**config.mk**
```make
export PLATFORM = asap7
export DESIGN_NAME = ysyx_22040237_ifu_fetch
export DESIGN_NICKNAME = d
export VERILOG_FILES = /design/src/rtl/ysyx_22040237_ifu_fetch.sv
export SDC_FILE = /design/constraint.sdc
export NUM_CORES = 1
export LEC_CHECK = 0
export ABC_AREA = 1
export BUFFER_PORTS_ARGS = -buffer_cell BUFx2_ASAP7_75t_R
export CAP_MARGIN = 20
export CORE_ASPECT_RATIO = 0.6
export CORE_MARGIN = 1.2
export CORE_UTILIZATION = 60
export CORNER = BC
export DETAILED_ROUTE_END_ITERATION = 6
export PLACE_DENSITY_LB_ADDON = 0.05
export SLEW_MARGIN = 40
export SYNTH_ARGS = -nofsm -noshare
export SYNTH_HDL_FRONTEND = slang
export SYNTH_SLANG_ARGS = --single-unit
```
**constraint.sdc**
```tcl
# times in ps, capacitances in fF
create_clock -name clk -period 340 [get_ports clk]
set_input_delay 34 -clock clk [delete_from_list [all_inputs] [get_ports clk]]
set_output_delay 34 -clock clk [all_outputs]
set_load 1 [all_outputs]
```
**src/rtl/ysyx_22040237_ifu_fetch.sv**
```systemverilog
// Instruction fetch stage: owns the fetch PC, issues word requests to imem,
// and queues in-order responses for decode. Redirects flush and drop stale responses.
module ysyx_22040237_ifu_fetch #(
   parameter logic [31:0] RESET_PC = 32'h8000_0000,
   parameter int          DEPTH    = 4
) (
   input  logic        clk,
   input  logic        rst,
   output logic        imem_req_valid,
   input  logic        imem_req_ready,
   output logic [31:0] imem_req_addr,
   input  logic        imem_rsp_valid,
   input  logic [31:0] imem_rsp_data,
   input  logic        imem_rsp_err,
   input  logic        redirect_valid,
   input  logic [31:0] redirect_pc,
   input  logic        halt,
   output logic        inst_valid,
   input  logic        inst_ready,
   output logic [31:0] inst,
   output logic [31:0] inst_pc,
   output logic        inst_fault
);

   localparam int PW = (DEPTH > 1) ? $clog2(DEPTH) : 1;
   localparam int CW = $clog2(DEPTH + 1);

   typedef struct packed {
      logic [31:0] pc;
      logic [31:0] inst;
      logic        fault;
   } entry_t;

   entry_t        fifo_q [DEPTH];
   logic [PW-1:0] rd_ptr;
   logic [PW-1:0] wr_ptr;
   logic [CW-1:0] count;
   logic [CW-1:0] out_cnt;
   logic [CW-1:0] drop_cnt;
   logic [31:0]   fpc;
   logic [31:0]   rsp_pc;
   logic          fault_stop;

   logic          pop;
   logic          accept;
   logic          push;
   logic          credit;
   logic [CW:0]   pending;
   logic [31:0]   target_pc;

   function automatic logic [PW-1:0] bump(input logic [PW-1:0] p);
      return (p == PW'(DEPTH - 1)) ? '0 : p + 1'b1;
   endfunction

   assign inst_valid = (count != '0);
   assign inst       = fifo_q[rd_ptr].inst;
   assign inst_pc    = fifo_q[rd_ptr].pc;
   assign inst_fault = fifo_q[rd_ptr].fault;

   assign pop = inst_valid & inst_ready;

   // Every outstanding request must have a FIFO slot reserved, counting the slot freed this cycle.
   assign pending = (CW+1)'(out_cnt) + (CW+1)'(count) - (CW+1)'(pop);
   assign credit  = (pending < (CW+1)'(DEPTH));

   assign imem_req_valid = rst & credit & ~halt & ~fault_stop & ~redirect_valid;
   assign imem_req_addr  = fpc;
   assign accept         = imem_req_valid & imem_req_ready;

   assign push      = imem_rsp_valid & (drop_cnt == '0) & ~redirect_valid;
   assign target_pc = redirect_pc & ~32'h3;

   // NOTE: sequential state uses non-blocking assignments so every register
   // samples the pre-edge values of its neighbours, independent of statement order.
   always_ff @(posedge clk or negedge rst) begin
      if (!rst) begin
         fpc        <= RESET_PC;
         rsp_pc     <= RESET_PC;
         out_cnt    <= '0;
         drop_cnt   <= '0;
         count      <= '0;
         rd_ptr     <= '0;
         wr_ptr     <= '0;
         fault_stop <= 1'b0;
         // NOTE: the entry array is reset because the head is a direct view of it
         // and must read as zero out of reset; it is small enough for flops.
         for (int i = 0; i < DEPTH; i++) fifo_q[i] <= '0;
      end else begin
         out_cnt <= out_cnt + CW'(accept) - CW'(imem_rsp_valid);
         if (redirect_valid) begin
            fpc        <= target_pc;
            rsp_pc     <= target_pc;
            fault_stop <= 1'b0;
            drop_cnt   <= out_cnt - CW'(imem_rsp_valid);
            count      <= '0;
            rd_ptr     <= '0;
            wr_ptr     <= '0;
         end else begin
            if (accept) fpc <= fpc + 32'd4;
            if (imem_rsp_valid && (drop_cnt != '0)) drop_cnt <= drop_cnt - 1'b1;
            if (push) begin
               fifo_q[wr_ptr] <= '{pc:    rsp_pc,
                                   inst:  imem_rsp_err ? 32'h0 : imem_rsp_data,
                                   fault: imem_rsp_err};
               wr_ptr         <= bump(wr_ptr);
               rsp_pc         <= rsp_pc + 32'd4;
               if (imem_rsp_err) fault_stop <= 1'b1;
            end
            if (pop) rd_ptr <= bump(rd_ptr);
            count <= count + CW'(push) - CW'(pop);
         end
      end
   end

endmodule
```
# [Word-level counts from Yosys, hierarchy flattened]
# Index checks and enable logic that the tools add are counted.
[classes] n_eq_ne=2 n_mux=23 n_bitwise=13 add_sub_neg=12 reduce_logical=12 order_cmp=4
[ops] op="bitwise mux 260 bit" count=1
[ops] op="two-way mux 65 bit" count=3
[ops] op="two-way mux 32 bit" count=5
[ops] op="binary-select mux 65 bit (select 2 bit)" count=1
[ops] op="demux 65 bit (select 2 bit)" count=1
[ops] op="adder 32 x 3 -> 32 bit, second input constant" count=2
[ops] op="two-way mux 2 bit" count=6
[ops] op="nonzero test 2 bit" count=5
[ops] op="two-way mux 3 bit" count=3
[ops] op="subtractor 3 x 1 -> 3 bit" count=3
[ops] op="AND 1 bit" count=8
[ops] op="adder 3 x 1 -> 3 bit" count=2
[ops] op=">= comparator 3 bit, second input constant" count=2
[ops] op="NOT 2 -> 3 bit" count=2
[ops] op="nonzero test 3 bit" count=2
[ops] op="adder 2 x 1 -> 2 bit, second input constant" count=2
[ops] op="adder 3 x 3 -> 4 bit" count=1
[ops] op="== test 2 bit, second input constant" count=2
[ops] op="less-than comparator 4 x 3 -> 1 bit, second input constant" count=1
[ops] op="AND reduction 2 bit" count=2
[ops] op="subtractor 4 x 1 -> 4 bit" count=1
[ops] op="zero test 3 bit" count=1
[ops] op="less-than comparator 3 x 1 -> 1 bit, second input constant" count=1
[ops] op="two-way mux 1 bit" count=3
[ops] op="3 further kinds" count=6
[word_totals] elab_cells=86 input_bits=72 reg_bits=338 out_inout_bits=99

# [Longest topological paths before layout]
# Gate-level depths: netlist (run 1).
[depth] word_depth=11 ltp_mapped=10 depth_no_buf=10

# [Worst setup path before layout (run 1)]
# No wires, ideal clock.
[synth_path] kind="reg-to-reg" startpoint="register count[1]" endpoint="register out_cnt[2]" path_stages_with_launch=11 period_less_slack_ps=284.0 t_required_ps=325.3 path_slack_ps=56.0 arrival_time_ps=269.3 n_path_buf=0 setup_time_ps=14.7 path_cell_list="DFFASRHQNx1 -> NAND2x1 -> FAx1 -> AO21x1 -> OAI21x1 -> NOR2x2 -> XOR2x2 -> NOR2x1 -> FAx1 -> XOR2x2 -> XOR2x2"
[synth_via] elab_chain_cells=11 word_cells_on_any_way=12
[synth_rtl] item="from (decl)" line="37" rtl="logic [CW-1:0] count;"
[synth_rtl] item="from (signal assigned)" line="110" rtl="count <= count + CW'(push) - CW'(pop);"
[synth_rtl] item="branches (longest 2 deep; another with adder 3 x 3 -> 4 bit)"
[synth_rtl] item="subtractor 4 x 1 -> 4 bit *" line="63" rtl="assign pending = (CW+1)'(out_cnt) + (CW+1)'(count) - (CW+1)'(pop);"
[synth_rtl] item="less-than comparator 4 x 3 -> 1 bit *" line="64" rtl="assign credit = (pending < (CW+1)'(DEPTH));"
[synth_rtl] item="AND 1 bit * (4 in series)" line="66" rtl="assign imem_req_valid = rst & credit & ~halt & ~fault_stop & ~redirect_valid;"
[synth_rtl] item="AND 1 bit *" line="68" rtl="assign accept = imem_req_valid & imem_req_ready;"
[synth_rtl] item="adder 3 x 1 -> 3 bit *" line="89" rtl="out_cnt <= out_cnt + CW'(accept) - CW'(imem_rsp_valid);"
[synth_rtl] item="subtractor 3 x 1 -> 3 bit *" line="89"
[synth_rtl] item="to (signal assigned)" line="89"
[synth_rtl] item="to (decl)" line="38" rtl="logic [CW-1:0] out_cnt;"
# Mark *: on every way between the ends.
# A chain may end at the register's enable or synchronous reset.

# [Worst setup path in the final report (run 1)]
[layout_path] startpoint="register rd_ptr[0]" endpoint="output inst[26]"
[layout_via] elab_chain_cells=4
[layout_rtl] item="from (decl)" line="35" rtl="logic [PW-1:0] rd_ptr;"
[layout_rtl] item="from (signal assigned)" line="109" rtl="if (pop) rd_ptr <= bump(rd_ptr);"
[layout_rtl] item="NOT 2 -> 3 bit (not written as such)" line="56" rtl="assign inst = fifo_q[rd_ptr].inst;"
[layout_rtl] item="binary-select mux 65 bit (select 2 bit)" line="56"
[layout_rtl] item="two-way mux 65 bit (2 in series)"
[layout_rtl] item="to (decl)" line="20" rtl="output logic [31:0] inst,"
# Every way passes these cells. The select of a mux whose other input is x is not followed.

==> results.toml, run 1 <==
[cts]
cts_max_level = 1
clk_pin_slew_worst_paths_ps = 18
cts-root-buf = "BUFx8"
cts_max_path_buffers = 3
cts_tree = "done"
cts_buffers = 17
clock-sinks = 326
clk_latency_ps = 66

[global_route]
grt_max_degree = 127
grt_usage_pct = 12.1
grt_pass1_vias = 16400
grt.overflow.total = 0
grt_pass1_wl_mm = 8.56

[logic_synthesis]
synthCells = 1779
ys_top_cells_by_area = "DFFASRHQNx1 49%, AO21x1 19%, NOR2x1 10%, NAND2x1 3.6%, BUFx2 3.0%"
synth_xor_area_share_pct = 2.04
synth-seq-cells = 326
synth_comb_area_leader = "compound AO/OA/AOI/OAI gates"
synthSimpleGateAreaFrac_pct = 19.3
yosys.area.top_type = "DFFASRHQNx1"
ys.warnings.count = 1
synth_area_um2 = 253
synthAdderAreaFrac_pct = 0.242
ys_seq_area_share_pct = 48.8
synth_top_cell_area_share_pct = 48.8
ys_types = 36
synth_compound_gate_area_share_pct = 24.0
synthFlopType = "DFFASRHQNx1"
avgSynthCellArea_um2 = 0.142
synthArstFlopShare_pct = 100

[worst_setup_path]
worst-path-buf-inv = 2
critical_path_depth = 5
critPathKind = "flop to primary output"
r2r-end = "imem_req_addr[17]"
reg2reg_depth = 10
reg2reg_from = "count[1]"
critical_path.cell_chain = "BUFx6f, AO21x1, AO21x1, NAND2x1, BUFx2"
r2r_slack_ps = 37
cp_slowest_stage_delay_ps = 51
arrival_ps = 277
startpoint = "rd_ptr[0]"
crit_path_frequent_cell = "AO21x1"
required_ps = 306
critPathLaunchType = "flop"
crit_family = "buffers and inverters"
endpoint = "inst[26]"
crit_path_top_delay_cell = "DFFASRHQNx1"
critPathMaxFanout = 126
critPathCaptureType = "primary output"

[cells_and_area]
n_fill_cell = 2179
ff_latch_area_um2 = 124
drive_gt1_share_pct = 20.2
finalInstanceArea_um2 = 291
multi_input_area_um2 = 116
final_nets = 2351
antennaDiodeCount = 0
final_util_pct = 70.3
synthToLayoutAreaGrowth_pct = 14.9

[outcome]
status = "finished, final reports clean"

[die]
core_area_um2 = 414
chipWidth_um = 28.9
start_util_pct = 61.2
fp.dieArea_um2 = 530
ios = 171
die_h_um = 18.3
rows = 58

[sta]
tns_ps = 0
clock_skew_ps = 6.96
worst_slack_ps = 29.4
rsz0062_at_grt = "false"
setup_viol = 0
worst_slew_pin_slew_ps = 176
period_share_pct = 91.4
relSlewSlack_pct = 45.0
period_minus_slack_ps = 311
max_freq_mhz = 3220
report.final.slew_viol_count = 0
hold_viol = 0
timing.hold.ws_ps = 1.50

[power]
powerDensity_nw_per_um2 = 18100
p_leak_uw = 0.147
ir_worst_vdd_v = 0.00808

[drt]
drtIter0Drc = 472
detailroute.wirelength.m4_um = 626
viasPerCell = 7.46
detail-route-antenna-nets = 0
vias = 18100
top_layer = "M5"
dr_wl_m3_mm = 2.68
firstDrtPassIters = 4
finalWirelength_mm = 5.43
drcViolationCount = 0
wl_m2_mm = 1.96
wl_per_cell_um = 2.23

[placed_design]
place_ws_ps = 49.5
post-dp-hpwl_mm = 3.54
port_buffers = 164
place_area_um2 = 279
place.gp.congestion = 0.564

[flow_run]
maxCapViolCount = 0

[min_path]
min_path_type = "input pin to asynchronous set/reset pin"
==> worst min-delay path, delay by kind of cell <==
family	cells	cell delay [ps]
buffers and inverters	3	55
==> through the flow <==
stage          total power, uW  cells
6_report                  5280   2432
3_5_place_dp              4280   2329
3_3_place_gp              4260   2329
4_1_cts                   5290   2428
5_1_grt                   5450   2432
2_1_floorplan             3790   2107
==> layout by cell type (no fill, tap or decap), drive strengths merged <==
| master | Yosys | final |
|---|---|---|
| AO21 | 549 | 549 |
| DFFASRHQN | 326 | 326 |
| TIEHI | 1 | 326 |
| NOR2 | 300 | 300 |
| BUF | 124 | 299 |
| NAND2 | 108 | 108 |
| INV | 104 | 108 |
| AND2 | 74 | 74 |
| OAI21 | 33 | 33 |
| XOR2 | 32 | 32 |
| AND3 | 30 | 30 |
| OA21 | 23 | 23 |
| AO221 | 21 | 21 |
| AOI21 | 19 | 19 |
| NAND3 | 9 | 9 |
| AOI22 | 4 | 4 |
| AND4 | 4 | 4 |
| OA211 | 4 | 4 |
| TIELO | 1 | 4 |
| FA | 3 | 3 |
| OR2 | 2 | 2 |
| NOR3 | 2 | 2 |
| AO22 | 2 | 2 |
| OR3 | 1 | 1 |
| AND5 | 1 | 1 |
| OR4 | 1 | 1 |
| OR5 | 1 | 1 |
==> synth_stat cells (all sizes together) (2+ instances only) <==
master,n
AND2,74
AND3,30
AND4,4
AO21,549
AO22,2
AO221,21
AOI21,19
AOI22,4
BUF,124
DFFASRHQN,326
FA,3
INV,104
NAND2,108
NAND3,9
NOR2,300
NOR3,2
OA21,23
OA211,4
OAI21,33
OR2,2
XOR2,32
==> sequential cells by signal, indices dropped and copies added (netlist names) <==
signal	flops
wr_ptr	2
fifo_q	252
rd_ptr	2
rsp_pc	30
out_cnt	3
imem_req_addr	30
drop_cnt	3
fault_stop	1
count	3
==> repair_timing <==
item,4_1_cts,5_1_grt
endpoints found under the hold margin,202,2
gates resized for setup,0,0
hold buffers,70,1
setup buffers,0,0
==> cells by family after synthesis <==
kind of cell / Yosys count
buffers and inverters: 228
AO/OA/AOI/OAI: 655
other: 2
XOR/XNOR: 32
adder cells (fa/ha/maj): 3
AND/OR/NAND/NOR: 533
flip-flops: 326
==> cell type report <==
| class | instances | share of cell area, % |
|---|---|---|
| sequential | 326 | 42.4 |
| inverter | 104 | 1.61 |
| clock inverter | 4 | 0.100 |
| clock buffer | 25 | 2.14 |
| timing repair buffer | 274 | 7.52 |
| tap | 146 | 1.46 |
| tie | 330 | 4.95 |
| multi-input combinational | 1223 | 39.8 |
==> power breakdown <==
part,leakage [uW],total (uW),switching (uW),internal (uW)
Sequential,0.0402,2080,275,1810
Clock,0.00626,1010,495,512
Combinational,0.101,2190,1030,1160
==> how the worst min path moves through the flow <==
stage / from / to / slack, ps / depth (start not counted)
6_report: rst / fifo_q[30] / 1 / 3
5_1_grt: redirect_pc[23] / imem_req_addr[23] / 0.4 / 5
4_1_cts: imem_rsp_err / fifo_q[130] / 0.8 / 3
3_5_place_dp: rst / fifo_q[85] / 36 / 1
3_3_place_gp: rst / fifo_q[85] / 36 / 1
2_1_floorplan: rst / imem_req_addr[31] / 8 / 0
==> per-layer routing <==
metal  vias to the layer above  track usage [%]
M5                           0             2.22
M7                           -                0
M4                         180             2.05
M3                        1306             24.8
M1                        6529                -
M6                           0                0
M2                       10100             30.5
(Power assumes the default switching activity.)
==> run 2: changes to the inputs <==
CORE_MARGIN = unset   (was 1.2)
CTS_CLUSTER_DIAMETER = 5   (was unset)
==> results.toml, run 2 (synthesis gave the netlist of run 1 again) <==
[outcome]
status = "complete, but fails checks"
violations = "setup timing"

[cells_and_area]
drive_gt1_share_pct = 21.6
largest-register = "fifo_q"
final_cell_mix = "549 x AO21x1, 326 x DFFASRHQNx1, 326 x TIEHIx1, 295 x NOR2x1, 243 x BUFx2"
largest_reg_flops = 252
final_common_cell = "AO21x1"
final_nets = 2376
n_fill_cell = 2109
synthToLayoutAreaGrowth_pct = 19.0
antennaDiodeCount = 0
finalInstanceArea_um2 = 302

[placed_design]
port_buffers = 164
place_ws_ps = 48.6
place_area_um2 = 279
place.gp.congestion = 0.568
post-dp-hpwl_mm = 3.48

[worst_setup_path]
critPathLaunchType = "flop"
required_ps = 306
cp_slowest_stage_delay_ps = 50
critPathCaptureType = "primary output"
critPathMaxFanout = 64
critical_path.cell_chain = "BUFx6f, BUFx16f, BUFx16f, AO21x1, AO21x1, NAND2x1, BUFx2"
crit_path_top_delay_cell = "DFFASRHQNx1"
worst-path-buf-inv = 4
critPathKind = "flop to primary output"
crit_family = "buffers and inverters"
arrival_ps = 306

[die]
chipWidth_um = 28.5
core_area_um2 = 414
die_h_um = 17.9
start_util_pct = 61.2
fp.dieArea_um2 = 511
ios = 171
rows = 58

[global_route]
grt_usage_pct = 12.6
grt_max_degree = 127
grt.overflow.total = 0
grt_pass1_vias = 16500
grt_pass1_wl_mm = 8.57

[drt]
finalWirelength_mm = 5.44
drcViolationCount = 0
drtIter0Drc = 480
wl_per_cell_um = 2.20
dr_wl_m3_mm = 2.63
vias = 18300
detailroute.wirelength.m4_um = 682
firstDrtPassIters = 4
viasPerCell = 7.39
wl_m2_mm = 1.96
detail-route-antenna-nets = 0

[power]
p_total_uw = 6020
powerDensity_nw_per_um2 = 19900
ir_worst_vdd_v = 0.00886
p_leak_uw = 0.157

[sta]
relSlewSlack_pct = 47.9
period_share_pct = 100
period_minus_slack_ps = 340
worst_slew_pin_slew_ps = 167
report.final.slew_viol_count = 0
hold_viol = 0
max_freq_mhz = 2940
rsz0062_at_grt = "false"
setup_viol = 1
worst_slack_ps = -0.303
clock_skew_ps = 6.24

[cts]
cts_max_path_buffers = 3
clock-sinks = 326
cts_tree = "done"
cts_buffers = 35
cts_setup_buffers = 0
cts_max_level = 2
clk_latency_ps = 67
cts-root-buf = "BUFx8"
clk_pin_slew_worst_paths_ps = 11

[flow_run]
maxCapViolCount = 0

[min_path]
min_path_type = "input pin to flop"
## run 2: cell types whose count changed in the layout (fill, tap and decap cells not counted)
cell	delta
BUFx12f	+1
BUFx16f	+22
BUFx2	+6
BUFx3	-5
BUFx6f	+3
CKINVDCx5p33	+1
CKINVDCx6p67	+3
CKINVDCx8	+1
INVx3	-1
INVx4	+4
INVx5	+5
## run 2: what timing repair did
item / 4_1_cts / 5_1_grt
gates resized for setup: 0 / 2
endpoints found under the hold margin: 217 / 5
hold buffers: 72 / 3
setup endpoints to repair: 0 / 20
## run 2: per-layer routing
layer  track usage (%)  vias up  share of wire (%)
M4                2.52      207                 13
M3                25.1     1456                 48
M2                31.9    10000                 36
M5                2.50        0                3.1
M7                   0        -                  0
M1                   -     6595                  -
M6                   0        0                  0
## run 2: report_power, final
group / switching [uW] / internal [uW]
registers: 278 / 1810
logic: 1040 / 1180
clock network: 674 / 1030
## run 2: tightest hold or removal path: cells and delay by family
kind | cells | cell delay, ps
compound gates | 2 | 13
simple gates | 1 | 14
buf+inv | 2 | 22
## run 2: layout make-up
type / count / area (um^2) / share of cell area, %
Tap cell: 146 / 4.26 / 1.41
Tie cell: 330 / 14.4 / 4.79
Clock buffer: 45 / 12.1 / 4.03
Sequential cell: 326 / 124 / 41.0
Multi-Input combinational cell: 1223 / 116 / 38.5
Timing Repair Buffer: 281 / 23.7 / 7.87
Inverter: 104 / 4.69 / 1.56
Clock inverter: 17 / 2.77 / 0.918
## run 2: worst paths after layout
kind                                       from           endpoint  slack (ps)  cells after the start
worst max-delay path                  rd_ptr[0]           inst[23]        -0.3                      7
worst min-delay path            redirect_pc[16]  imem_req_addr[16]           5                      5
worst max register to register         count[1]   imem_req_addr[2]          39                     10
worst min register to register       rsp_pc[19]         rsp_pc[19]          42                      1
max in group asynchronous                   rst        fifo_q[158]         229                      6
min in group asynchronous                   rst         fifo_q[57]          13                      5
## run 2: per-stage QoR
step | hold WS [ps] | TNS, ps | utilization, % | cells
after detailed placement | 32.1 | 0 | 67.4 | 2329
after global placement | 32.8 | 0 | 67.4 | 2329
final | 4.71 | -0.303 | 72.8 | 2472
after floorplan | 8.21 | 0 | - | 2107
after global routing | 1.47 | 0 | 72.8 | 2472
after CTS | 0.427 | 0 | 72.3 | 2463
==> run 3: changes to the inputs <==
RECOVER_POWER = 100   (was unset)
==> results.toml, run 3 (synthesis gave the netlist of run 1 again) <==
[global_route]
grt_usage_pct = 12.6
grt_pass1_vias = 16500
grt.overflow.total = 0
grt_max_degree = 127
grt_pass1_wl_mm = 8.57

[worst_setup_path]
arrival_ps = 298
critical_path.cell_chain = "BUFx6f, BUFx16f, BUFx16f, AO21x1, AO21x1, NAND2x1, BUFx2"
reg2reg_from = "drop_cnt[0]"
required_ps = 306
reg2reg_depth = 5
crit_path_top_delay_cell = "DFFASRHQNx1"
critical_path_depth = 7
critPathMaxFanout = 64
r2r_slack_ps = 13
critPathCaptureType = "primary output"
worst-path-buf-inv = 4
startpoint = "rd_ptr[0]"
critPathKind = "flop to primary output"
r2r-end = "fifo_q[47]"
critPathLaunchType = "flop"
cp_slowest_stage_delay_ps = 50
endpoint = "inst[23]"
crit_family = "buffers and inverters"

[cells_and_area]
n_fill_cell = 2144
synthToLayoutAreaGrowth_pct = 17.9
final_util_pct = 72.1
drive_gt1_share_pct = 21.1
finalInstanceArea_um2 = 299
largest_reg_flops = 252
antennaDiodeCount = 0
final_nets = 2376
final_common_cell = "AO21x1"
final_cell_mix = "549 x AO21x1, 326 x DFFASRHQNx1, 326 x TIEHIx1, 297 x NOR2x1, 270 x BUFx2"
largest-register = "fifo_q"

[cts]
cts_tree = "done"
clock-sinks = 326
cts_max_path_buffers = 3
cts_setup_buffers = 0
clk_pin_slew_worst_paths_ps = 9
cts_buffers = 35
cts_max_level = 2
cts-root-buf = "BUFx8"
clk_latency_ps = 67

[sta]
clock_skew_ps = 5.92
worst_slew_pin_slew_ps = 241
hold_viol = 0
setup_viol = 0
rsz0062_at_grt = "false"
period_share_pct = 97.7
report.final.slew_viol_count = 0
tns_ps = 0
period_minus_slack_ps = 332
relSlewSlack_pct = 24.7
max_freq_mhz = 3010

[drt]
drcViolationCount = 0
finalWirelength_mm = 5.45
wl_per_cell_um = 2.20
vias = 18100
detail-route-antenna-nets = 0
viasPerCell = 7.34
firstDrtPassIters = 4
drtIter0Drc = 460

[flow_run]
maxCapViolCount = 0

[die]
ios = 171
core_area_um2 = 414
die_h_um = 17.9
rows = 58
fp.dieArea_um2 = 511
start_util_pct = 61.2
chipWidth_um = 28.5

[power]
p_total_uw = 6010
powerDensity_nw_per_um2 = 20100
ir_worst_vdd_v = 0.00888
p_leak_uw = 0.153

[placed_design]
place_area_um2 = 279
post-dp-hpwl_mm = 3.48
place.gp.congestion = 0.568
port_buffers = 164

[outcome]
status = "finished, final reports clean"

[min_path]
min_path_type = "input pin to flop"
run 3: timing repair:
action                                  in CTS  in global routing
hold buffers                                72                  3
endpoints found under the hold margin      217                  5
resized for setup                            0                  2
endpoints found under the setup margin       0                 20
run 3: worst register-to-register path: cells and delay by family, from the launching register on:
family / cells / stage delay [ps]
AND/OR/NAND/NOR: 3 / 182
AO/OA/AOI/OAI: 1 / 23
buffers and inverters: 1 / 53
flip-flops: 1 / 51
run 3: worst min-delay path by stage:
stage / start / to / depth (start not counted)
after floorplan: rst / imem_req_addr[31] / 0
after global placement: rst / imem_req_addr[30] / 1
after global routing: redirect_pc[4] / imem_req_addr[4] / 4
after CTS: redirect_pc[21] / imem_req_addr[21] / 5
final: redirect_pc[21] / imem_req_addr[21] / 5
after detailed placement: rst / imem_req_addr[30] / 1
run 3: report_power, final:
| part | switching, uW | internal (uW) |
|---|---|---|
| sequential | 277 | 1820 |
| clock | 673 | 1030 |
| combinational | 1040 | 1180 |
run 3: metal layers:
metal	up-vias	routed length, um	track usage, %
M2	9916	1950	31.9
M6	0	0	0
M7	-	0	0
M5	0	169	2.50
M3	1426	2640	25.1
M1	6597	-	-
M4	202	689	2.52
run 3: stage by stage:
stage          setup WS [ps]  hold WS (ps)  cells
2_1_floorplan           56.0          8.21   2107
3_3_place_gp            50.8          32.8   2329
3_5_place_dp            48.6          32.1   2329
4_1_cts                 31.2         0.427   2463
5_1_grt                0.237          1.47   2472
6_report                7.70          4.44   2472
run 3: layout make-up:
type	count	area (um^2)	area share, %
clock buffer	45	12.1	4.06
clock inverter	17	2.77	0.927
inverter	104	4.62	1.55
multi-input combinational	1223	115	38.5
sequential	326	124	41.4
tap	146	4.26	1.42
tie	330	14.4	4.83
timing repair buffer	281	21.9	7.32
